==> config.mk <==
export PLATFORM = ihp-sg13g2
export DESIGN_NAME = popcount_window_stats
export DESIGN_NICKNAME = d
export VERILOG_FILES = /design/src/rtl/popcount_window_stats.sv
export SDC_FILE = /design/constraint.sdc
export NUM_CORES = 1
export LEC_CHECK = 0
export BUFFER_PORTS_ARGS = -buffer_cell sg13g2_buf_2
export CAP_MARGIN = 20
export CORE_MARGIN = 25
export CORE_UTILIZATION = 45
export DETAILED_ROUTE_END_ITERATION = 10
export GPL_TIMING_DRIVEN = 0
export PLACE_DENSITY = 0.64
export SLEW_MARGIN = 30
export SYNTH_ARGS = -nofsm -noshare
export SYNTH_HDL_FRONTEND = slang
export SYNTH_SLANG_ARGS = --single-unit
==> constraint.sdc <==
create_clock -name clk_i -period 1.4 [get_ports clk_i]
set_input_delay 0.21 -clock clk_i [delete_from_list [all_inputs] [get_ports clk_i]]
set_output_delay 0.21 -clock clk_i [all_outputs]
set_load 0.01 [all_outputs]
==> src/rtl/popcount_window_stats.sv <==
// rtl/popcount_window_stats.sv - windowed sum/min/max/count reduction of a popcount stream
// Optional zero-sample counter: define POPCOUNT_STATS_ZERO_CNT_EN.
module popcount_window_stats #(
    parameter int WIDTH  = 32,
    parameter int WINDOW = 16,
    parameter int CNT_W  = $clog2(WIDTH + 1) + 1,
    parameter int N_W    = $clog2(WINDOW + 1),
    parameter int SUM_W  = CNT_W + N_W
) (
    input  logic             clk_i,
    input  logic             arst_n_i,
    input  logic             data_val_i,
    input  logic [CNT_W-1:0] data_i,
    input  logic             flush_i,
    output logic             stat_val_o,
    input  logic             stat_ready_i,
    output logic [SUM_W-1:0] sum_o,
    output logic [CNT_W-1:0] min_o,
    output logic [CNT_W-1:0] max_o,
    output logic [N_W-1:0]   n_o,
    output logic [N_W-1:0]   zero_cnt_o,
    output logic             overrun_o
);

    typedef enum logic {EMPTY, ACCUM} state_t;

    state_t           state, state_nxt;
    logic [SUM_W-1:0] acc_sum, rec_sum;
    logic [CNT_W-1:0] acc_min, acc_max, rec_min, rec_max, d_c;
    logic [N_W-1:0]   acc_n, rec_n, rec_zc;
    logic             close;

    // rec_* is the window including this cycle's sample, i.e. what a close would emit
    always_comb begin
        d_c       = (data_i > CNT_W'(WIDTH)) ? CNT_W'(WIDTH) : data_i;
        rec_sum   = acc_sum + (data_val_i ? SUM_W'(d_c) : '0);
        rec_n     = acc_n + N_W'(data_val_i);
        rec_min   = acc_min;
        rec_max   = acc_max;
        if (data_val_i) begin
            if (state == EMPTY || d_c < acc_min) rec_min = d_c;
            if (state == EMPTY || d_c > acc_max) rec_max = d_c;
        end
        close     = (state == ACCUM && flush_i) ||
                    (data_val_i && (flush_i || rec_n == N_W'(WINDOW)));
        state_nxt = state;
        if (close)           state_nxt = EMPTY;
        else if (data_val_i) state_nxt = ACCUM;
    end

    always_ff @(posedge clk_i or negedge arst_n_i) begin
        if (!arst_n_i) state <= EMPTY;
        else           state <= state_nxt;
    end

    always_ff @(posedge clk_i or negedge arst_n_i) begin
        if (!arst_n_i) begin
            acc_sum <= '0;
            acc_min <= '0;
            acc_max <= '0;
            acc_n   <= '0;
        end else if (close) begin
            acc_sum <= '0;
            acc_min <= '0;
            acc_max <= '0;
            acc_n   <= '0;
        end else if (data_val_i) begin
            acc_sum <= rec_sum;
            acc_min <= rec_min;
            acc_max <= rec_max;
            acc_n   <= rec_n;
        end
    end

`ifdef POPCOUNT_STATS_ZERO_CNT_EN
    logic [N_W-1:0] acc_zc;
    assign rec_zc = acc_zc + N_W'(data_val_i && d_c == '0);

    always_ff @(posedge clk_i or negedge arst_n_i) begin
        if (!arst_n_i)       acc_zc <= '0;
        else if (close)      acc_zc <= '0;
        else if (data_val_i) acc_zc <= rec_zc;
    end
`else
    assign rec_zc = '0;
`endif

    // A close may reuse the slot in the very cycle it is being handed off
    always_ff @(posedge clk_i or negedge arst_n_i) begin
        if (!arst_n_i) begin
            stat_val_o <= 1'b0;
            sum_o      <= '0;
            min_o      <= '0;
            max_o      <= '0;
            n_o        <= '0;
            zero_cnt_o <= '0;
            overrun_o  <= 1'b0;
        end else begin
            overrun_o <= close && stat_val_o && !stat_ready_i;
            if (close && (!stat_val_o || stat_ready_i)) begin
                stat_val_o <= 1'b1;
                sum_o      <= rec_sum;
                min_o      <= rec_min;
                max_o      <= rec_max;
                n_o        <= rec_n;
                zero_cnt_o <= rec_zc;
            end else if (stat_val_o && stat_ready_i) begin
                stat_val_o <= 1'b0;
            end
        end
    end

endmodule
==> impl_results.md, run 1 <==
- Outcome: complete, but fails checks
- Failing checks: fanout limit, setup timing
- HP Start: stat_ready_i
- Net count reported at finish: roughly 540
- Synth warnings: 1
- Tot GR Track Use: 6.90%
- Relative slew slack: 88.4%
- Final core occ: 57.5%
- WHS: 0.124 ns
- Skew-Pair Late Insertion Delay: roughly 0.33 ns
- Vias per cell: between 6 and 7
- CTS H-tree depth: 4
- Register bit count reported by yosys: 65
- Starting density of the core: a little under half
- Area leader, netlist: dfrbpq_1
- Post-DP Area: ~7100 sq um
- Well Taps: 0
- Fraction of layout cells with a size suffix above 1: 22.2%
- Pwr/cell area: 591 nW/um^2
- Largest net degree at the start of global routing: 17
- Final Skew: 0.00398 ns
- Synth-to-layout area growth: 24.4%
- Synth top area share: 49.6%
- Final antenna-violating net count: 0
- Crit start category: flop
- Via count: about 3300
- Worst-Margin Slew: 0.291 ns
- Commonest non-fill, non-tap cell in the layout: nand2_1
- GPL Wtd Cong: 0.496
- Pwr Total: 4.72 mW
- Port bufs: between 40 and 50
- Mean Syn Cell Area: ~16 sq um
- Fillers: 783
- First-pass GRT wire length: 22400 um
- Multi-input gate area: 2950 sq um
- Cell area after layout: 7980 sq um
- Routed Wire Length: 14500 um
- Setup CP Type: reg2reg
- Vias in the first global route: ~3400
- Final setup violation count: 1
- Arr. time, crit path: 1.61 ns
- Max Cap Viol: 0
- Max IR drop VDD: roughly 13 mV
- Starting DRC count in detailed routing: 230
- Final WS setup: -0.0181 ns
- R2r startpoint: acc_min[1]$_DFFE_PN0P_
- Ys flop type: dfrbpq_1
- Gr ovfl total: 0
- Period utilisation layout: 101%
- Root Buffer: buf_4
- Hold Crit Class: in2reg
- Post-Layout Cell Count: ~540
- Commonest cells after routing, fill and taps aside: nand2_1, o21ai_1, buf_2, dfrbpq_1, buf_1
- Leakage Power: 412 nW
- Crit path from: acc_min[1]$_DFFE_PN0P_
- DIE AREA: 28700 sq um
- Reg area: 3200 sq um
- RSZ-0062 raised after global routing: yes
- Synth top area cells: dfrbpq_1, o21ai_1, nand2_1
- Clock-pin transition on the worst setup and hold timing paths: 0.04 ns
- Min Tclk post-route: roughly 1.4 ns
- IO Pins: 50
- Max-fanout violation count: 1
- Dpl cells: 482
- Detailed Routing Iterations Pass 1: 4
- Critical Path Sink Type: flop
- Seq/Total Area, Yosys: between 40% and 50%
- Final hold violation count: 0
- DP HPWL: 10700 um
- Synthesized cell area: 6410 sq um
- Initial antenna violation count: 0
- Deepest clock path buffer count: 2
- Slew Limit Fails: 0
- Core area: 13900 sq um
- Gate Count Post-Synth: ~410
- Fmax: 705 MHz
- WL/cell: 26.7 um
- Crit path max fanout: 7
- CTS tree: done
- Row cnt: 31
- Inserted Diodes: 0
- WP data required: 1.59 ns
- Die Y: roughly 170 um
- Distinct cells, synth: 32
- Clock Sinks: 65
- TritonCTS Buffers: 17
- Die Wd: between 150 and 200 um
- Remaining DRCs: 0
==> Yosys cell counts (all sizes together) (3+ instances only) <==
| cell | instances |
|---|---|
| a21o | 15 |
| a21oi | 20 |
| inv | 12 |
| nor2 | 22 |
| nor2b | 5 |
| o21ai | 68 |
| xor2 | 9 |
| nor3 | 6 |
| nand2 | 73 |
| buf | 28 |
| nand3 | 9 |
| and3 | 7 |
| mux2 | 6 |
| and2 | 9 |
| a221oi | 5 |
| dfrbpq | 65 |
| or2 | 4 |
| nand3b | 3 |
| xnor2 | 13 |
| a22oi | 11 |
| nand2b | 7 |
==> stage by stage <==
stage | TNS (ns) | setup slack (ns)
floorplan | -0.0694 | -0.0473
global placement | -12.80 | -0.315
detailed placement | -25.44 | -0.771
CTS | -0.0569 | -0.0201
global route | -0.826 | -0.0851
finish | -0.0181 | -0.0181
==> registers in the layout, summed over array words and instances, names as in the netlist <==
register,flops
acc_sum,12
sum_o,12
acc_n,5
stat_val_o,1
acc_max,7
state,1
acc_min,7
max_o,7
overrun_o,1
n_o,5
min_o,7
==> logic make-up (layout without fill, tap and decap cells) <==
logic type | after synthesis | count (layout) | share of synthesized area, %
other | 1 | 5 | 0.113
AOI/OAI and AO/OA | 119 | 119 | 18.5
xor gates and xnor gates | 22 | 22 | 4.98
and+or+nand+nor | 153 | 153 | 20.1
muxes | 6 | 6 | 1.70
DFF | 65 | 65 | 49.6
buffers and inverters | 40 | 174 | 4.92
==> metal layers <==
layer   vias to the layer above  global-route usage [%]  routed length (um)
Metal5                        -                       0                  34
Metal4                        9                   0.110                 599
Metal3                      116                    11.2                6420
Metal2                     1501                    17.0                7460
Metal1                     1701                       -                   -
==> layout make-up <==
cell class	count	share of cell area, %
timing repair buffer	105	12.6
sequential	65	40.0
multi-input combinational	300	37.0
buffer	25	3.18
clock buffer	17	4.91
tie	5	0.455
clock inverter	15	1.02
inverter	12	0.818
==> report_power, final <==
part           internal (mW)  switching, mW  total (mW)
clock network          0.892          0.568        1.46
logic                  0.246          0.302       0.548
registers               2.67         0.0460        2.71
==> worst max-delay path, cell delays in order (launching register included) <==
cell and delay [ns]:
dfrbpq_2 0.21, o21ai_1 0.05, a22oi_1 0.08, or3_1 0.17
a221oi_1 0.14, a221oi_1 0.07, a21o_1 0.15, buf_2 0.10
buf_8 0.09, and2_2 0.12, o21ai_1 0.12
==> worst paths after layout <==
path	to	slack, ns	cells past startpoint
max	min_o[0]$_DFFE_PN0P_	-0.02	10
min	overrun_o$_DFF_PN0_	0.12	3
max reg2reg	min_o[0]$_DFFE_PN0P_	-0.02	10
min reg2reg	sum_o[8]$_DFFE_PN0P_	0.28	2
max in group asynchronous	sum_o[8]$_DFFE_PN0P_	0.43	5
min in group asynchronous	acc_sum[8]$_DFFE_PN0P_	0.41	3
==> timing repair <==
action,4_1_cts,5_1_grt
cloned,0,0
setup buffers,17,18
pin swaps,11,21
endpoints found under the setup margin,55,51
gates resized for setup,33,21
hold buffers,0,0
(Power assumes the default switching activity.)
==> run 2, diff against run 1 <==
- SETUP_SLACK_MARGIN: not set -> 0.3
==> run 2 against run 1 <==
Net effect: setup slack lost 0.044 ns; clock skew rose by 0.0035 ns; non-clock buffer count increased by 25; first-iteration DRC count is 22% lower; critical endpoint is now acc_min[1]$_DFFE_PN0P_; critical path depth unchanged; sequential power about the same; combinational power rose by 30%; sequential cell count is the same; register-to-register slack got worse by 0.04 ns; the run still ends with fanout limit, setup timing unresolved; die area unchanged.
==> impl_results.md, run 2 (synthesized netlist as in run 1, its figures left out) <==
- Die Wd: roughly 170 um
- DRT Metal2 WL: 8130 um
- CTS tree: done
- Pwr Total: 4.90 mW
- Final hold violation count: 0
- Fraction of layout cells with a size suffix above 1: about a third
- Hold Path End: overrun_o$_DFF_PN0_
- Metal3 wire length: 6850 um
- Arr. time, crit path: around 1.7 ns
- Clock-pin transition on the worst setup and hold timing paths: 0.03 ns
- Leakage Power: 382 nW
- Max layer used: Metal5
- Remaining DRCs: 0
- Reg-to-reg slack, setup: -0.06 ns
- Net count reported at finish: 568
- Routed Wire Length: 15500 um
- Final WS setup: -0.0622 ns
- Reg area: 3200 sq um
- Crit start category: flop
- Final setup violation count: 15
- Detailed Routing Iterations Pass 1: 4
- Tot GR Track Use: 7.36%
- Fmax: 684 MHz
- Root Buffer: buf_4
- Fillers: between 600 and 700
- CTS H-tree depth: 4
- GPL Wtd Cong: 0.501
- HP Start: stat_ready_i
- CP Cell Sequence: o21ai_1 -> a22oi_1 -> or3_1 -> a221oi_1 -> a221oi_1 -> a21o_1 -> buf_2 -> o21ai_1 -> buf_4 -> a21o_1
- Clock Sinks: between 60 and 70
- Core area: 13900 sq um
- Outcome: complete, but fails checks
- DIE AREA: 28700 sq um
- Multi-input gate area: 3100 sq um
- Hold Crit Class: in2reg
- Worst-Margin Slew: 0.285 ns
- Skew-Pair Late Insertion Delay: 0.34 ns
- R2r startpoint: acc_min[1]$_DFFE_PN0P_
- TritonCTS Buffers: 17
- Deepest clock path buffer count: 2
- Commonest non-fill, non-tap cell in the layout: o21ai_1
- Synth-to-layout area growth: 39.7%
- Setup TNS: -0.343 ns
- DP HPWL: about 11000 um
- Via count: 3453
- Post-CTS Hold Buffers: 0
- R2R depth: 10
- WHS: 0.121 ns
- Final antenna-violating net count: 0
- Slew Limit Fails: 0
- Worst Path Buf+Inv: 2
- Max-fanout violation count: 1
- Starting density of the core: 46.2%
- WP data required: between 1.5 and 2 ns
- Worst hold stages: 3
- Commonest cells after routing, fill and taps aside: o21ai_1, buf_2, dfrbpq_1, buf_1, nand2_1
- Failing checks: fanout limit, setup timing
- Starting DRC count in detailed routing: 179
- Pwr/cell area: around 550 nW/um^2
- Max Cap Viol: 0
- Routed wl Metal4: roughly 450 um
- Gr ovfl total: 0
- Initial antenna violation count: 0
- Well Taps: 0
- Largest regs: acc_sum x12, sum_o x12
- Port bufs: 41
- Min Tclk post-route: 1.46 ns
- Final Skew: 0.00751 ns
- IO Pins: 50
- Vias in the first global route: 3583
- RSZ-0062 raised after global routing: yes
- Largest net degree at the start of global routing: 17
- Period utilisation layout: 104%
- Reg-to-Reg End: acc_min[1]$_DFFE_PN0P_
- Critical Path Sink Type: flop
- First-pass GRT wire length: 23900 um
- Setup CP Type: reg2reg
- Row cnt: 31
- Crit path max fanout: 5
- Slowest library cell on the worst path: dfrbpq_2
- Worst path max stage delay: 0.20 ns
- Die Y: roughly 170 um
- Inserted Diodes: 0
- Relative slew slack: 88.6%
- WL/cell: 27.2 um
- Vias per cell: approximately 6.1
- Max IR drop VDD: 10.9 mV
- Worst path top cell family by delay: compound AO/OA/AOI/OAI gates
## run 2: per-layer routing
layer / vias to the layer above / GRT usage, %
Metal1: 1752 / -
Metal2: 1601 / 18.3
Metal5: - / 0
Metal4: 2 / 0
Metal3: 98 / 11.8
## run 2: stage by stage
step                      instance area (sq um)  setup WS [ns]  util [%]  cells
final                                      8960        -0.0622      64.5    569
after global routing                       8960         -0.127      64.5    569
after CTS                                  8730        -0.0120      62.8    557
after floorplan                            6780        -0.0415         -    410
after detailed placement                   7370         -0.906      53.1    482
after global placement                     7150         -0.292      51.5    451
## run 2: how the worst max path moves through the flow
stage | to | depth (start not counted) | start | slack, ns
floorplan | acc_sum[11]$_DFFE_PN0P_ | 9 | data_i[6] | -0.04
global placement | min_o[1]$_DFFE_PN0P_ | 8 | data_val_i | -0.29
detailed placement | max_o[3]$_DFFE_PN0P_ | 10 | data_val_i | -0.91
CTS | acc_sum[11]$_DFFE_PN0P_ | 9 | acc_sum[2]$_DFFE_PN0P_ | -0.01
global route | acc_min[1]$_DFFE_PN0P_ | 10 | acc_n[1]$_DFFE_PN0P_ | -0.13
finish | acc_min[1]$_DFFE_PN0P_ | 10 | acc_min[1]$_DFFE_PN0P_ | -0.06
## run 2: report_power, final
part	switching [mW]	internal [mW]	total, mW
sequential	0.0503	2.67	2.72
clock	0.576	0.893	1.47
combinational	0.343	0.370	0.713
## run 2: area by class of cell
cell class	instances	area share, %
buffer	28	5.61
clock buffer	17	4.37
clock inverter	15	0.911
inverter	12	0.789
multi-input combinational	300	34.6
sequential	65	35.7
tie	5	0.405
timing repair buffer	127	17.7
## run 2: worst min-delay path: stages
cell and delay (ns):
buf_2 0.05, nand2b_1 0.11, nor2b_1 0.05
## run 2: timing repair
action | CTS | global route
pin swaps | 36 | 21
resized for setup | 78 | 21
endpoints found under the setup margin | 62 | 62
setup buffers | 43 | 12
